## config.mk

```make
export PLATFORM = ihp-sg13g2
export DESIGN_NAME = i2c_rx_ctrl
export DESIGN_NICKNAME = d
export VERILOG_FILES = /design/src/rtl/i2c_rx_pkg.sv /design/src/rtl/i2c_bit_counter.sv /design/src/rtl/i2c_rx_ctrl.sv
export SDC_FILE = /design/constraint.sdc
export NUM_CORES = 1
export LEC_CHECK = 0
export BUFFER_PORTS_ARGS = -buffer_cell sg13g2_buf_1
export CORE_MARGIN = 20
export CORE_UTILIZATION = 39
export DETAILED_ROUTE_END_ITERATION = 16
export GPL_TIMING_DRIVEN = 1
export PLACE_DENSITY = 0.6
export RECOVER_POWER = 50
export REMOVE_ABC_BUFFERS = 1
export SLEW_MARGIN = 25
export SYNTH_ARGS = -nofsm -noshare
export SYNTH_HDL_FRONTEND = slang
export SYNTH_SLANG_ARGS = --single-unit
```

## constraint.sdc

```tcl
create_clock -name clk -period 1.3 [get_ports clk]
set_input_delay 0.065 -clock clk [delete_from_list [all_inputs] [get_ports clk]]
set_output_delay 0.065 -clock clk [all_outputs]
set_load 0.1 [all_outputs]
```

## src/rtl/i2c_rx_pkg.sv

```systemverilog
// Shared types and constants for the I2C slave receive controller.
package i2c_rx_pkg;

  typedef enum logic [3:0] {
    StIdle,
    StAddrRx,
    StAddrSettle,
    StAddrChk,
    StAckWait,
    StAckDrive,
    StDataRx,
    StDataSettle,
    StDataChk,
    StHold
  } state_e;

  localparam logic [1:0] SDA_RELEASE  = 2'b00;
  localparam logic [1:0] SDA_ACK      = 2'b01;
  localparam logic [6:0] GENCALL_ADDR = 7'h00;

endpackage

```

## src/rtl/i2c_bit_counter.sv

```systemverilog
// Per-byte SCL bit counter; cnt_eq8 flags the cycle in which the count becomes 8.
module i2c_bit_counter (
  input  logic clk,
  input  logic rst,
  input  logic clear,
  input  logic inc,
  output logic cnt_eq8
);

  logic [3:0] count_q, count_d;

  always_comb begin
    count_d = count_q;
    if (clear) begin
      count_d = 4'd0;
    end else if (inc) begin
      count_d = count_q + 4'd1;
    end
  end

  always_ff @(posedge clk) begin
    if (rst) begin
      count_q <= 4'd0;
    end else begin
      count_q <= count_d;
    end
  end

  // Looking at the next value lets the FSM leave the RX state on the 8th edge itself.
  assign cnt_eq8 = (count_d == 4'd8);

endmodule

```

## src/rtl/i2c_rx_ctrl.sv

```systemverilog
// I2C slave receive sequencer: address check, ACK/NACK drive, one-entry data buffer.
// Define I2C_RX_GENCALL_EN to also answer the general-call address 7'h00.
module i2c_rx_ctrl
  import i2c_rx_pkg::*;
#(
  parameter logic [6:0] SLAVE_ADDR = 7'h5A
) (
  input  logic       clk,
  input  logic       rst,
  input  logic       start_found,
  input  logic       stop_found,
  input  logic       rising_edge_found,
  input  logic       falling_edge_found,
  input  logic [7:0] rx_data,
  output logic       rx_enable,
  output logic [1:0] sda_mode,
  output logic       rw_bit,
  output logic       addr_match,
  output logic       byte_valid,
  output logic [7:0] byte_data,
  input  logic       byte_ready,
  output logic       overrun
);

`ifdef I2C_RX_GENCALL_EN
  localparam bit GencallEn = 1'b1;
`else
  localparam bit GencallEn = 1'b0;
`endif

  state_e     state_q, state_d;
  logic       settle_q, settle_d;
  logic       ack_q, ack_d;
  logic       rx_enable_d, rw_bit_d, addr_match_d, byte_valid_d, overrun_d;
  logic [1:0] sda_mode_d;
  logic [7:0] byte_data_d;
  logic       cnt_eq8, cnt_inc, cnt_clear;
  logic       addr_own, addr_gc, addr_hit;

  assign addr_own = (rx_data[7:1] == SLAVE_ADDR);
  assign addr_gc  = GencallEn && (rx_data[7:1] == GENCALL_ADDR);
  assign addr_hit = addr_own || addr_gc;

  assign cnt_inc   = rising_edge_found && (state_q == StAddrRx || state_q == StDataRx);
  assign cnt_clear = start_found || (state_q == StAckDrive && falling_edge_found);

  i2c_bit_counter u_bit_counter (
    .clk     (clk),
    .rst     (rst),
    .clear   (cnt_clear),
    .inc     (cnt_inc),
    .cnt_eq8 (cnt_eq8)
  );

  always_ff @(posedge clk) begin
    if (rst) begin
      state_q  <= StIdle;
      settle_q <= 1'b0;
    end else begin
      state_q  <= state_d;
      settle_q <= settle_d;
    end
  end

  // Settle phase lasts two cycles: settle_q marks the second one.
  assign settle_d = (state_q == StAddrSettle || state_q == StDataSettle) && !settle_q;

  always_comb begin
    state_d = state_q;
    case (state_q)
      StIdle:       state_d = StIdle;
      StAddrRx:     if (cnt_eq8) state_d = StAddrSettle;
      StAddrSettle: if (settle_q) state_d = StAddrChk;
      StAddrChk:    state_d = addr_hit ? StAckWait : StHold;
      StAckWait:    if (falling_edge_found) state_d = StAckDrive;
      StAckDrive: begin
        if (falling_edge_found) state_d = (!rw_bit && ack_q) ? StDataRx : StHold;
      end
      StDataRx:     if (cnt_eq8) state_d = StDataSettle;
      StDataSettle: if (settle_q) state_d = StDataChk;
      StDataChk:    state_d = StAckWait;
      StHold:       state_d = StHold;
      default:      state_d = StIdle;
    endcase
    if (stop_found)  state_d = StIdle;
    if (start_found) state_d = StAddrRx;
  end

  always_comb begin
    rx_enable_d  = (state_d == StAddrRx) || (state_d == StDataRx);
    sda_mode_d   = (state_d == StAckDrive && ack_q) ? SDA_ACK : SDA_RELEASE;
    rw_bit_d     = rw_bit;
    addr_match_d = addr_match;
    byte_valid_d = byte_valid;
    byte_data_d  = byte_data;
    overrun_d    = 1'b0;
    ack_d        = ack_q;
    if (byte_valid && byte_ready) byte_valid_d = 1'b0;
    if (start_found || stop_found) begin
      addr_match_d = 1'b0;
    end else begin
      case (state_q)
        StAddrChk: begin
          ack_d = addr_hit;
          if (addr_hit) begin
            rw_bit_d     = addr_own ? rx_data[0] : 1'b0;
            addr_match_d = 1'b1;
          end
        end
        StDataChk: begin
          if (byte_valid && !byte_ready) begin
            overrun_d = 1'b1;
            ack_d     = 1'b0;
          end else begin
            byte_data_d  = rx_data;
            byte_valid_d = 1'b1;
            ack_d        = 1'b1;
          end
        end
        default: ;
      endcase
    end
  end

  always_ff @(posedge clk) begin
    if (rst) begin
      rx_enable  <= 1'b0;
      sda_mode   <= SDA_RELEASE;
      rw_bit     <= 1'b0;
      addr_match <= 1'b0;
      byte_valid <= 1'b0;
      byte_data  <= 8'h00;
      overrun    <= 1'b0;
      ack_q      <= 1'b0;
    end else begin
      rx_enable  <= rx_enable_d;
      sda_mode   <= sda_mode_d;
      rw_bit     <= rw_bit_d;
      addr_match <= addr_match_d;
      byte_valid <= byte_valid_d;
      byte_data  <= byte_data_d;
      overrun    <= overrun_d;
      ack_q      <= ack_d;
    end
  end

endmodule

```

# ---- Word level (Yosys, flattened, before mapping)
# Cells that the tools add are included.
dict set report word_totals {
  register_bits 25
  in_bits 15
  output_inout_bits 15
}
dict set report op_classes {
  addsub 1
  eq_ne 14
  n_mux 21
  bitwise_logic 3
  reduce_logical 22
}
# op count
set op_table {}
lappend op_table {{two-way mux 4 bit} 12}
lappend op_table {{one-hot mux 4 bit (9 select lines)} 1}
lappend op_table {{equality test 4 x 3 -> 1 bit, second input constant} 6}
lappend op_table {{equality test 4 bit, second input constant} 3}
lappend op_table {{equality test 4 x 1 -> 1 bit, second input constant} 2}
lappend op_table {{equality test 4 x 2 -> 1 bit, second input constant} 2}
lappend op_table {{equality test 7 bit, second input constant} 1}
lappend op_table {{logical AND 1 bit} 7}
lappend op_table {{two-way mux 1 bit} 7}
lappend op_table {{AND reduction 3 bit} 2}
lappend op_table {{logical OR 1 bit} 5}
lappend op_table {{adder 4 x 1 -> 4 bit, second input constant} 1}
lappend op_table {{AND reduction 2 bit} 2}
lappend op_table {{logical NOT 1 bit} 3}
lappend op_table {{inverter 1 bit} 3}
lappend op_table {{OR reduction 3 bit} 1}
lappend op_table {{one-hot mux 1 bit (2 select lines)} 1}
lappend op_table {{nonzero test 2 bit} 1}
lappend op_table {{OR reduction 2 bit} 1}

# ---- Depth between registers and ports, before layout
# Gate-level depths: netlist (run 1).
dict set report depth {
  depth_word 13
  ltp_mapped 8
  mapped_depth_nobuf 6
}

# ---- Cells and area by module
# A second synthesis (run 1) with hierarchy kept.
dict set report hier_totals {
  hier_cells 158
  hier_area_um2 2478.4
}
# mod instances cells_each area_each_um2 seq_area_each_um2
set modules_own_cells {}
lappend modules_own_cells {i2c_rx_ctrl 1 138 2101.0 979.8}
lappend modules_own_cells {i2c_bit_counter 1 20 377.4 196.0}

# ---- Worst setup path before layout (run 1)
# No wires, ideal clock.
dict set report synth_timing {
  path_kind {register to register}
  start {register rw_bit}
  end {register rx_enable}
  setup_time_ns 0.138
  t_arrival_ns 1.093
  required_ns 1.162
  path_slack_ns 0.069
  stages_incl_launch_ff 7
  n_path_buf 0
  period_less_slack_ns 1.231
  path_cell_list {dfrbpq_1 nand2b_1 or2_1 a22oi_1 and4_1 a221oi_1 a221oi_1}
}
dict set report synth_via {
  elab_chain_cells 9
}
# item line
set synth_lines {}
lappend synth_lines {{start: declaration} i2c_rx_ctrl.sv:17} ;# output logic rw_bit,
lappend synth_lines {{start signal: assignment} i2c_rx_ctrl.sv:138} ;# rw_bit <= rw_bit_d;
lappend synth_lines {{logical NOT 1 bit (*)} i2c_rx_ctrl.sv:77} ;# if (falling_edge_found) state_d = (!rw_bit && ack_q) ? StDataRx : StHold;
lappend synth_lines {{logical AND 1 bit (*)} i2c_rx_ctrl.sv:77}
lappend synth_lines {{two-way mux 4 bit (*) (2 in a row)} i2c_rx_ctrl.sv:77}
lappend synth_lines {{one-hot mux 4 bit (9 select lines) (*)} i2c_rx_ctrl.sv:70} ;# case (state_q)
lappend synth_lines {{two-way mux 4 bit (*)} i2c_rx_ctrl.sv:85} ;# if (stop_found) state_d = StIdle;
lappend synth_lines {{two-way mux 4 bit (*)} i2c_rx_ctrl.sv:86} ;# if (start_found) state_d = StAddrRx;
lappend synth_lines {{equality test 4 x 1 -> 1 bit or equality test 4 x 3 -> 1 bit (tied branches)} i2c_rx_ctrl.sv:90} ;# rx_enable_d = (state_d == StAddrRx) || (state_d == StDataRx);
lappend synth_lines {{logical OR 1 bit (*)} i2c_rx_ctrl.sv:90}
lappend synth_lines {{end signal: assignment} i2c_rx_ctrl.sv:136} ;# rx_enable <= rx_enable_d;
lappend synth_lines {{end: declaration} i2c_rx_ctrl.sv:15} ;# output logic rx_enable,
# Mark *: on every way between the ends. The rest lies on a longest branch, timed or not.
# A chain may end at the register's enable or synchronous reset.

# ---- Worst setup path after layout (run 1)
dict set report layout_timing {
  start {register state_q[2]}
  end {register rx_enable}
}
dict set report layout_via {
  elab_chain_cells 12
}
# item line
set layout_lines {}
lappend layout_lines {{start: declaration} i2c_rx_ctrl.sv:31} ;# state_e state_q, state_d;
lappend layout_lines {{start signal: assignment} i2c_rx_ctrl.sv:57} ;# state_q <= StIdle;
lappend layout_lines {{start signal: assignment} i2c_rx_ctrl.sv:60} ;# state_q <= state_d;
lappend layout_lines {{equality test 4 x 1 -> 1 bit or equality test 4 x 3 -> 1 bit (tied branches)} {i2c_rx_ctrl.sv:44, i2c_rx_ctrl.sv:70}}
lappend layout_lines {{logical OR 1 bit} i2c_rx_ctrl.sv:44} ;# assign cnt_inc = rising_edge_found && (state_q == StAddrRx || state_q == StDataRx);
lappend layout_lines {{logical AND 1 bit} i2c_rx_ctrl.sv:44}
lappend layout_lines {{two-way mux 4 bit} i2c_bit_counter.sv:16} ;# end else if (inc) begin
lappend layout_lines {{two-way mux 4 bit} i2c_bit_counter.sv:14} ;# if (clear) begin
lappend layout_lines {{equality test 4 bit} i2c_bit_counter.sv:30} ;# assign cnt_eq8 = (count_d == 4'd8);
lappend layout_lines {{two-way mux 4 bit, on equally long branches} {i2c_rx_ctrl.sv:79, i2c_rx_ctrl.sv:72}}
lappend layout_lines {{one-hot mux 4 bit (9 select lines) (*)} i2c_rx_ctrl.sv:70}
lappend layout_lines {{two-way mux 4 bit (*)} i2c_rx_ctrl.sv:85}
lappend layout_lines {{two-way mux 4 bit (*)} i2c_rx_ctrl.sv:86}
lappend layout_lines {{equality test 4 x 1 -> 1 bit or equality test 4 x 3 -> 1 bit (tied branches)} i2c_rx_ctrl.sv:90}
lappend layout_lines {{logical OR 1 bit (*)} i2c_rx_ctrl.sv:90}
# Marks and branches as above.

==> flow_summary.yaml, run 1 <==
outcome:
  status: "completed"
final_layout:
  diodes: 0
  final_cell_mix: "44 x buf_1, 24 x tiehi, 22 x dfrbpq_1, 13 x nor2_1, 13 x nor2b_1"
  fin_util_pct: 49.6
  syn_to_final_growth_pct: 20.5
  drive_gt1_share_pct: 8.30
  n_fill_cell: 397
  nets: 258
  final_common_cell: "buf_1"
  design_area_mm2: 0.00325
clock_tree:
  cts.sinks: 24
  insertion_delay_ps: 190
  cts_hold_buf: 0
  clock-root-buffer: "buf_4"
  cts_tree: "built"
  cts_buffers: 5
  clockBufferDepth: 2
  htree_levels: 2
  clk_pin_slew_ps: 50
placement:
  gp_congestion: 0.543
  dp_hpwl_um: 4210
  place_ws_ps: -6.32
  placed_cell_area_mm2: 0.00310
  io_buffers: 28
sta:
  fin_hold_ws_ps: 53.5
  fmax_mhz: 826
  hold_viol: 0
  rsz0062_at_grt: "true"
  period_needed_ps: 1210
  drv_slew: 0
  clock_skew_ps: 4.68
  setup_viol: 0
  max_slew_margin_pct: 82.9
  tightestPinTransition_ps: 428
  timing.final.ws_setup_ps: 89.1
  drv_fanout: 0
  finalCritPeriodShare_pct: 93.1
floorplan:
  die-area_mm2: 0.0152
  initial_core_util_pct: 41.1
  rows: 21
  coreArea_mm2: 0.00655
  die_height_um: 123
  nWellTaps: 0
  dieWidth_um: 123
  boundaryPins: 30
pwr:
  p_leak_nw: 216
  p_per_area_mw_per_mm2: 433
  peakVddDrop_uv: 5910
  totalPowerFinal_mw: 1.41
synthesis:
  ys_top_cells_by_area: "dfrbpq_1 44%, mux2_1 6.7%, nor2b_1 4.4%"
  ys_ff_latch: 24
  yosys_warnings: 1
  syn-cell-area_mm2: 0.00269
  synth_top_cell_by_area: "dfrbpq_1"
  post-synth-top-area-fraction_pct: 43.6
  synth.distinct_cells: 33
  seq_area_frac_synth_pct: 43.6
  syn_area_per_cell_um2: 15.8
  syn-instance-count: 171
setup_path:
  worstPathRequired_ps: 1360
  cp-end-kind: "flip-flop"
  crit_path_max_incr_delay_ps: 210
  cp_slowest_cell: "dfrbpq_2"
  reg2reg_to: "rx_enable$_SDFF_PP0_"
  path_delay_family: "compound AO/OA/AOI/OAI gates"
  crit_buf_inv: 2
  r2r-start: "state_q[2]$_SDFF_PP0_"
  reg2reg_slack_ps: 90
  cp-start-kind: "flip-flop"
  r2r_cells: 8
  crit_chain: "nand2b_1, o21ai_1, buf_2, buf_2, and2_1, o21ai_1, a221oi_1, a221oi_1"
  critical_path.max_fanout: 5
  worst-endpoint-arrival_ps: 1270
  critPathKind: "reg2reg"
drt:
  drc: 0
  drtAntennaViolNets: 0
  drtIter0Drc: 71
  num_vias: 1320
  firstDrtPassIters: 4
  wire_per_inst_um: 21.4
  viasPerCell: 5.48
  routed_wl_um: 5150
global_route:
  grt_remaining_overflow: 0
  grt_max_degree: 9
  grt_usage_pct: 4.81
  grt_pass1_wl_um: 8270
  grt_pass1_vias: 1417
  grt_antenna_before_repair: 0
run:
  max-cap-violations: 0
hold_path:
  hold_path_startpoint: "stop_found"
  whs_path_depth: 2
  hold_path_end: "state_q[0]$_SDFF_PP0_"
  min_path_type: "in2reg"
## how the worst max path moves through the flow
| stage | startpoint | to | depth (start not counted) |
|---|---|---|---|
| final | state_q[2]$_SDFF_PP0_ | rx_enable$_SDFF_PP0_ | 8 |
| after global routing | state_q[1]$_SDFF_PP0_ | rx_enable$_SDFF_PP0_ | 6 |
| after CTS | state_q[2]$_SDFF_PP0_ | rx_enable$_SDFF_PP0_ | 7 |
| after detailed placement | state_q[2]$_SDFF_PP0_ | rx_enable$_SDFF_PP0_ | 7 |
| after global placement | state_q[2]$_SDFF_PP0_ | rx_enable$_SDFF_PP0_ | 7 |
| after floorplan | state_q[3]$_SDFF_PP0_ | byte_data[0]$_SDFFE_PP0P_ | 6 |
## worst reg2reg max path, stage by stage (launching register included)
cell      delay, ps
dfrbpq_2        210
nand2b_1        120
o21ai_1         120
buf_2           120
buf_2           110
and2_1          130
o21ai_1          80
a221oi_1        130
a221oi_1         70
## through the flow
stage,std cells,TNS [ps]
after global placement,232,0
final,241,0
after detailed placement,232,-6.32
after CTS,238,0
after global routing,241,-18.8
after floorplan,185,-351
## flip-flops by register name, indices dropped and copies added, names as in the netlist
name,flops
ack_q,1
addr_match,1
byte_data,8
byte_valid,1
overrun,1
rw_bit,1
rx_enable,1
sda_mode,1
settle_q,1
state_q,4
u_bit_counter.count_q,4
## layer usage
metal	share of wire [%]	up-vias	global-route usage [%]	wire length (um)
Metal2	50	547	11.4	2590
Metal3	44	40	7.84	2280
Metal4	5.2	2	0.523	270
Metal1	-	731	-	-
Metal5	0.039	-	0	2
## synth_stat cells
cell      instances
a21o_1            2
a21oi_1          10
a221oi_1          7
a22oi_1           2
and2_1            2
and3_1            1
and4_1            2
buf_1             3
buf_2             2
buf_4             3
buf_8             1
dfrbpq_1         24
inv_1            10
mux2_1           10
nand2_1          11
nand2b_1         10
nand2b_2          1
nand3_1           5
nand3b_1          5
nand4_1           3
nor2_1           14
nor2_2            1
nor2b_1          13
nor3_1            4
nor4_1            2
nor4_2            2
o21ai_1          12
or2_1             1
or3_1             1
or4_1             1
tiehi             1
tielo             1
xor2_1            4
## layout make-up
class / instances / area, um^2 / share of cell area (%)
Timing Repair Buffer: 51 / 408 / 12.6
Tie cell: 25 / 181 / 5.59
Inverter: 10 / 54.4 / 1.68
Sequential cell: 24 / 1180 / 36.3
Multi-Input combinational cell: 126 / 1350 / 41.6
Clock buffer: 5 / 72.6 / 2.23
## kinds of logic (layout without fill, tap and decap cells)
| logic type | after synthesis | count (layout) | share of synthesized area, % |
|---|---|---|---|
| AND/OR/NAND/NOR | 79 | 79 | 28.0 |
| buffers and inverters | 19 | 66 | 5.99 |
| other | 2 | 25 | 0.539 |
| AO/OA/AOI/OAI | 33 | 33 | 12.9 |
| flip-flops | 24 | 24 | 43.6 |
| multiplexers | 10 | 10 | 6.73 |
| XOR/XNOR | 4 | 4 | 2.15 |
## repair_timing
action | 4_1_cts | 5_1_grt
setup buffers | 1 | 3
pin swaps | 1 | 5
setup endpoints to repair | 1 | 14
cloned | 0 | 0
resized for setup | 1 | 10
## power breakdown
| part | switching [mW] | total, mW | internal, mW |
|---|---|---|---|
| Combinational | 0.0684 | 0.0980 | 0.0296 |
| Sequential | 0.00262 | 1.01 | 1.00 |
| Clock | 0.161 | 0.303 | 0.142 |
Power figures use the tool's default switching activity.
==> inputs of run 2 (changes only) <==
--- a/config.mk
+++ b/config.mk
@@ -13,7 +13,9 @@
 export PLACE_DENSITY = 0.6
 export RECOVER_POWER = 50
 export REMOVE_ABC_BUFFERS = 1
+export SETUP_SLACK_MARGIN = 0.5
 export SLEW_MARGIN = 25
 export SYNTH_ARGS = -nofsm -noshare
 export SYNTH_HDL_FRONTEND = slang
+export SYNTH_HIERARCHICAL = 1
 export SYNTH_SLANG_ARGS = --single-unit
==> flow_summary.yaml, run 2 <==
clock_tree:
  insertion_delay_ps: 190
  htree_levels: 2
  cts_tree: "built"
  clock-root-buffer: "buf_4"
  clk_pin_slew_ps: 50
  cts_buffers: 5
  cts.sinks: 24
  clockBufferDepth: 2
outcome:
  violations: "setup timing"
  status: "complete, but fails checks"
synthesis:
  synth_top_cell_by_area: "dfrbpq_1"
  synth.distinct_cells: 33
  ys.flop_type: "dfrbpq_1"
  yosys-top-cells-count: "24 x dfrbpq_1, 23 x nand2_1, 15 x a21oi_1, 9 x nand2b_1"
  ys_ff_latch: 24
  ys_top_cells_by_area: "dfrbpq_1 47%, nand2_1 6.7%, a21oi_1 5.5%"
  syn-cell-area_mm2: 0.00248
  syn-instance-count: 158
  syn_area_per_cell_um2: 15.7
  seq_area_frac_synth_pct: 47.4
  post-synth-top-area-fraction_pct: 47.4
  yosys_warnings: 4
  synth.most_common_cell: "dfrbpq_1"
drt:
  wire_per_inst_um: 20.6
  routed_wl_um: 5500
  drc: 0
  num_vias: 1440
  drtAntennaViolNets: 0
  firstDrtPassIters: 4
  viasPerCell: 5.39
  drtIter0Drc: 118
final_layout:
  syn_to_final_growth_pct: 38.7
  nets: 284
  final_cell_mix: "74 x buf_1, 24 x tiehi, 20 x dfrbpq_1, 14 x nand2_1, 13 x a21oi_1"
  multi_input_area_mm2: 0.00122
  largest_register_ffs: 8
  diodes: 0
  drive_gt1_share_pct: 17.2
  design_area_mm2: 0.00344
  top_regs: "byte_data x8, state_q x4, u_bit_counter/count_q x4"
  seq_area_mm2: 0.00118
  n_fill_cell: 351
  final_common_cell: "buf_1"
  largest_register: "byte_data"
  fin_util_pct: 57.4
placement:
  gp_congestion: 0.504
  io_buffers: 28
  placed_cell_area_mm2: 0.00294
  dp_hpwl_um: 3970
global_route:
  grt_remaining_overflow: 0
  grt_usage_pct: 5.23
  grt_antenna_before_repair: 0
  grt_pass1_vias: 1391
  grt_max_degree: 9
  grt_pass1_wl_um: 8220
sta:
  finalSetupTns_ps: -1710
  fin_hold_ws_ps: 50.3
  rsz0062_at_grt: "true"
  timing.final.ws_setup_ps: -413
  fmax_mhz: 584
  clock_skew_ps: 6.68
  finalCritPeriodShare_pct: 132
  max_slew_margin_pct: 82.9
  tightestPinTransition_ps: 429
  drv_fanout: 0
  drv_slew: 0
  hold_viol: 0
  setup_viol: 6
  period_needed_ps: 1710
setup_path:
  worst-endpoint-arrival_ps: 1770
  critical_path.max_fanout: 3
  cp-start-kind: "flip-flop"
  critPathKind: "reg2reg"
  worstPathRequired_ps: 1360
  cp-end-kind: "flip-flop"
pwr:
  clkPwrFrac_pct: 21.3
  p_sw_share_pct: 15.8
  p_int_mw: 1.18
  seq_power_share_pct: 71.8
  totalPowerFinal_mw: 1.40
  power_frac_comb_pct: 6.9
  p_switching_mw: 0.221
  p_per_area_mw_per_mm2: 407
  p_leak_nw: 172
  peakVddDrop_uv: 2500
floorplan:
  nWellTaps: 0
  die-area_mm2: 0.0143
  coreArea_mm2: 0.00599
  boundaryPins: 30
  die_height_um: 120
  initial_core_util_pct: 41.4
  rows: 20
  dieWidth_um: 120
run:
  max-cap-violations: 0
hold_path:
  min_path_type: "in2reg"
[run 2: what timing repair did]
action | in CTS | in global routing
setup buffers | 19 | 16
setup endpoints to repair | 34 | 26
hold buffers | 0 | 0
gates resized for setup | 37 | 19
endpoints found under the hold margin | 0 | 0
pin swaps | 22 | 17
[run 2: power groups by stage]
stage,clock network [mW],logic [mW],registers [mW]
4_1_cts,0.309,0.0878,1.00
3_5_place_dp,0,0.0847,1.02
6_report,0.298,0.0970,1.00
3_3_place_gp,0,0.0840,1.02
2_1_floorplan,0,0.0421,1.03
5_1_grt,0.334,0.106,1.00
[run 2: stage by stage]
| step | cells | worst slack, ps |
|---|---|---|
| finish | 267 | -413 |
| detailed placement | 227 | -341 |
| CTS | 251 | -324 |
| global route | 267 | -554 |
| global placement | 227 | -292 |
| floorplan | 174 | -420 |
[run 2: critical path, cell delays in order (launching register included)]
cell      delay [ps]
dfrbpq_2         190
nor2b_2          110
nand2_1           60
o21ai_1           50
and3_1           160
nand4_1          130
buf_1            100
buf_1             60
buf_1             60
buf_1             60
buf_1             60
buf_1             60
buf_1             60
buf_1             60
buf_1             60
buf_1             60
buf_2             70
xor2_1           100
nor3_2            80
[run 2: path summary, 6_finish.rpt]
kind	from	endpoint	slack, ps	cells after the start
worst max register to register	state_q[2]$_SDFF_PP0_	u_bit_counter/count_q[3]$_SDFF_PP0_	-410	18
worst max-delay path	state_q[2]$_SDFF_PP0_	u_bit_counter/count_q[3]$_SDFF_PP0_	-410	18
worst min-delay path	rx_data[6]	byte_data[6]$_SDFFE_PP0P_	50	3
worst min register to register	byte_data[5]$_SDFFE_PP0P_	byte_data[5]$_SDFFE_PP0P_	300	2
[run 2: logic make-up after synthesis]
family                 synth area share [%]
XOR/XNOR                               2.34
other                                 0.878
buffers and inverters                  5.12
multiplexers                           1.46
flip-flops                             47.4
AND/OR/NAND/NOR                        28.7
AO/OA/AOI/OAI                          14.1
[run 2: area by class of cell]
cell class | count | share of cell area [%]
Clock buffer | 5 | 2.11
Inverter | 8 | 1.27
Multi-Input combinational cell | 117 | 35.6
Sequential cell | 24 | 34.4
Tie cell | 25 | 5.28
Timing Repair Buffer | 88 | 21.3
[run 2: routing by layer]
| layer | routed length (um) | GRT usage, % | share of wire [%] | vias to the layer above |
|---|---|---|---|---|
| Metal3 | 2130 | 7.92 | 39 | 56 |
| Metal2 | 3140 | 13.7 | 57 | 626 |
| Metal4 | 229 | 0 | 4.2 | 0 |
| Metal1 | - | - | - | 758 |
| Metal5 | 0 | 0 | 0 | - |
==> inputs of run 3 (changes only) <==
--- a/config.mk
+++ b/config.mk
@@ -19,3 +19,4 @@
 export SYNTH_HDL_FRONTEND = slang
 export SYNTH_HIERARCHICAL = 1
 export SYNTH_SLANG_ARGS = --single-unit
+export TNS_END_PERCENT = 30
==> flow_summary.yaml, run 3 (synthesized netlist as in run 2, its figures left out) <==
floorplan:
  rows: 20
  die-area_mm2: 0.0143
  nWellTaps: 0
  initial_core_util_pct: 41.4
  dieWidth_um: 120
  die_height_um: 120
  coreArea_mm2: 0.00599
  boundaryPins: 30
setup_path:
  path_delay_family: "buffers and inverters"
  crit_chain: "nor2b_2, nand2_1, o21ai_1, and3_1, nand4_1, buf_1, buf_1, buf_1, buf_1, buf_1, buf_1, buf_1, buf_1, buf_1, buf_1, buf_2, xor2_1, nor3_2"
  crit_path_max_incr_delay_ps: 190
  cp_slowest_cell: "dfrbpq_2"
  worst-endpoint-arrival_ps: 1730
  critical_path.max_fanout: 3
  crit_buf_inv: 11
  cp-end-kind: "flip-flop"
  cp_common_cell: "buf_1"
  cp-start-kind: "flip-flop"
  critPathKind: "reg2reg"
  worstPathRequired_ps: 1360
global_route:
  grt_antenna_before_repair: 0
  grt_pass1_wl_um: 8050
  grt_pass1_vias: 1363
  grt_max_degree: 9
  grt_remaining_overflow: 0
  grt_usage_pct: 5.13
final_layout:
  final_common_cell: "buf_1"
  syn_to_final_growth_pct: 30.2
  top_regs: "byte_data x8, state_q x4, u_bit_counter/count_q x4"
  nets: 267
  fin_util_pct: 53.9
  design_area_mm2: 0.00323
  final_cell_mix: "65 x buf_1, 24 x tiehi, 23 x dfrbpq_1, 15 x a21oi_1, 14 x nand2_1"
  largest_register: "byte_data"
  drive_gt1_share_pct: 12.4
  diodes: 0
  largest_register_ffs: 8
  n_fill_cell: 377
  multi_input_area_mm2: 0.00120
  fin_cells: 250
  seq_area_mm2: 0.00118
pwr:
  p_per_area_mw_per_mm2: 431
  peakVddDrop_uv: 2460
  totalPowerFinal_mw: 1.39
  p_leak_nw: 178
clock_tree:
  clock-root-buffer: "buf_4"
  cts_hold_buf: 0
  cts_buffers: 5
  cts_tree: "built"
  cts.sinks: 24
  clockBufferDepth: 2
  clk_pin_slew_ps: 50
  insertion_delay_ps: 190
  htree_levels: 2
sta:
  max_slew_margin_pct: 82.9
  fin_hold_ws_ps: 50.3
  period_needed_ps: 1680
  tightestPinTransition_ps: 429
  clock_skew_ps: 5.52
  finalSetupTns_ps: -1550
  drv_slew: 0
  finalCritPeriodShare_pct: 129
  hold_viol: 0
  fmax_mhz: 597
  timing.final.ws_setup_ps: -376
  rsz0062_at_grt: "true"
  setup_viol: 5
  drv_fanout: 0
drt:
  num_vias: 1317
  drtIter0Drc: 116
  drtAntennaViolNets: 0
  wire_per_inst_um: 20.3
  routed_wl_um: 5090
  viasPerCell: 5.27
  firstDrtPassIters: 4
  drc: 0
placement:
  dp_hpwl_um: 3970
  io_buffers: 28
  place_ws_ps: -341
  gp_congestion: 0.504
  placed_cell_area_mm2: 0.00294
  dp_cells: 227
outcome:
  violations: "setup timing"
  status: "complete, but fails checks"
hold_path:
  min_path_type: "in2reg"
run:
  max-cap-violations: 0
[run 3: cell types whose count changed in the layout (fill, tap and decap cells not counted), sizes merged]
cell and change:
buf -17
[run 3: routing by layer]
metal	global-route usage [%]	routed length, um	vias up
Metal5	0	0	-
Metal4	0	119	0
Metal3	7.82	2030	22
Metal2	13.4	2940	571
Metal1	-	-	724
[run 3: timing repair]
| action | in CTS | in global routing |
|---|---|---|
| setup buffers | 14 | 4 |
| resized for setup | 29 | 7 |
| setup endpoints to repair | 34 | 27 |
| pin swaps | 19 | 17 |
[run 3: worst register-to-register path, stage by stage, from the launching register on]
cell and delay, ps:
dfrbpq_2 190, nor2b_2 110, nand2_1 60, o21ai_1 50, and3_1 150, nand4_1 110, buf_1 90, buf_1 60
buf_1 60, buf_1 60, buf_1 60, buf_1 60, buf_1 60, buf_1 60, buf_1 60, buf_1 60
buf_2 70, xor2_1 100, nor3_2 80
[run 3: area by class of cell]
class | count | area share, %
sequential | 24 | 36.5
inverter | 8 | 1.35
clock buffer | 5 | 2.25
tie | 25 | 5.62
multi-input combinational | 117 | 37.3
timing repair buffer | 71 | 16.9
[run 3: path summary, 6_finish.rpt]
check | start | end | slack, ps | cells after the start
max | state_q[2]$_SDFF_PP0_ | u_bit_counter/count_q[3]$_SDFF_PP0_ | -380 | 18
min | rx_data[6] | byte_data[6]$_SDFFE_PP0P_ | 50 | 3
max reg2reg | state_q[2]$_SDFF_PP0_ | u_bit_counter/count_q[3]$_SDFF_PP0_ | -380 | 18
min reg2reg | byte_data[5]$_SDFFE_PP0P_ | byte_data[5]$_SDFFE_PP0P_ | 300 | 2
[run 3: power breakdown]
part | total, mW | switching, mW | internal, mW
clock | 0.296 | 0.154 | 0.142
sequential | 1.00 | 0.00218 | 1.00
combinational | 0.0895 | 0.0608 | 0.0287
total | 1.39 | 0.217 | 1.17
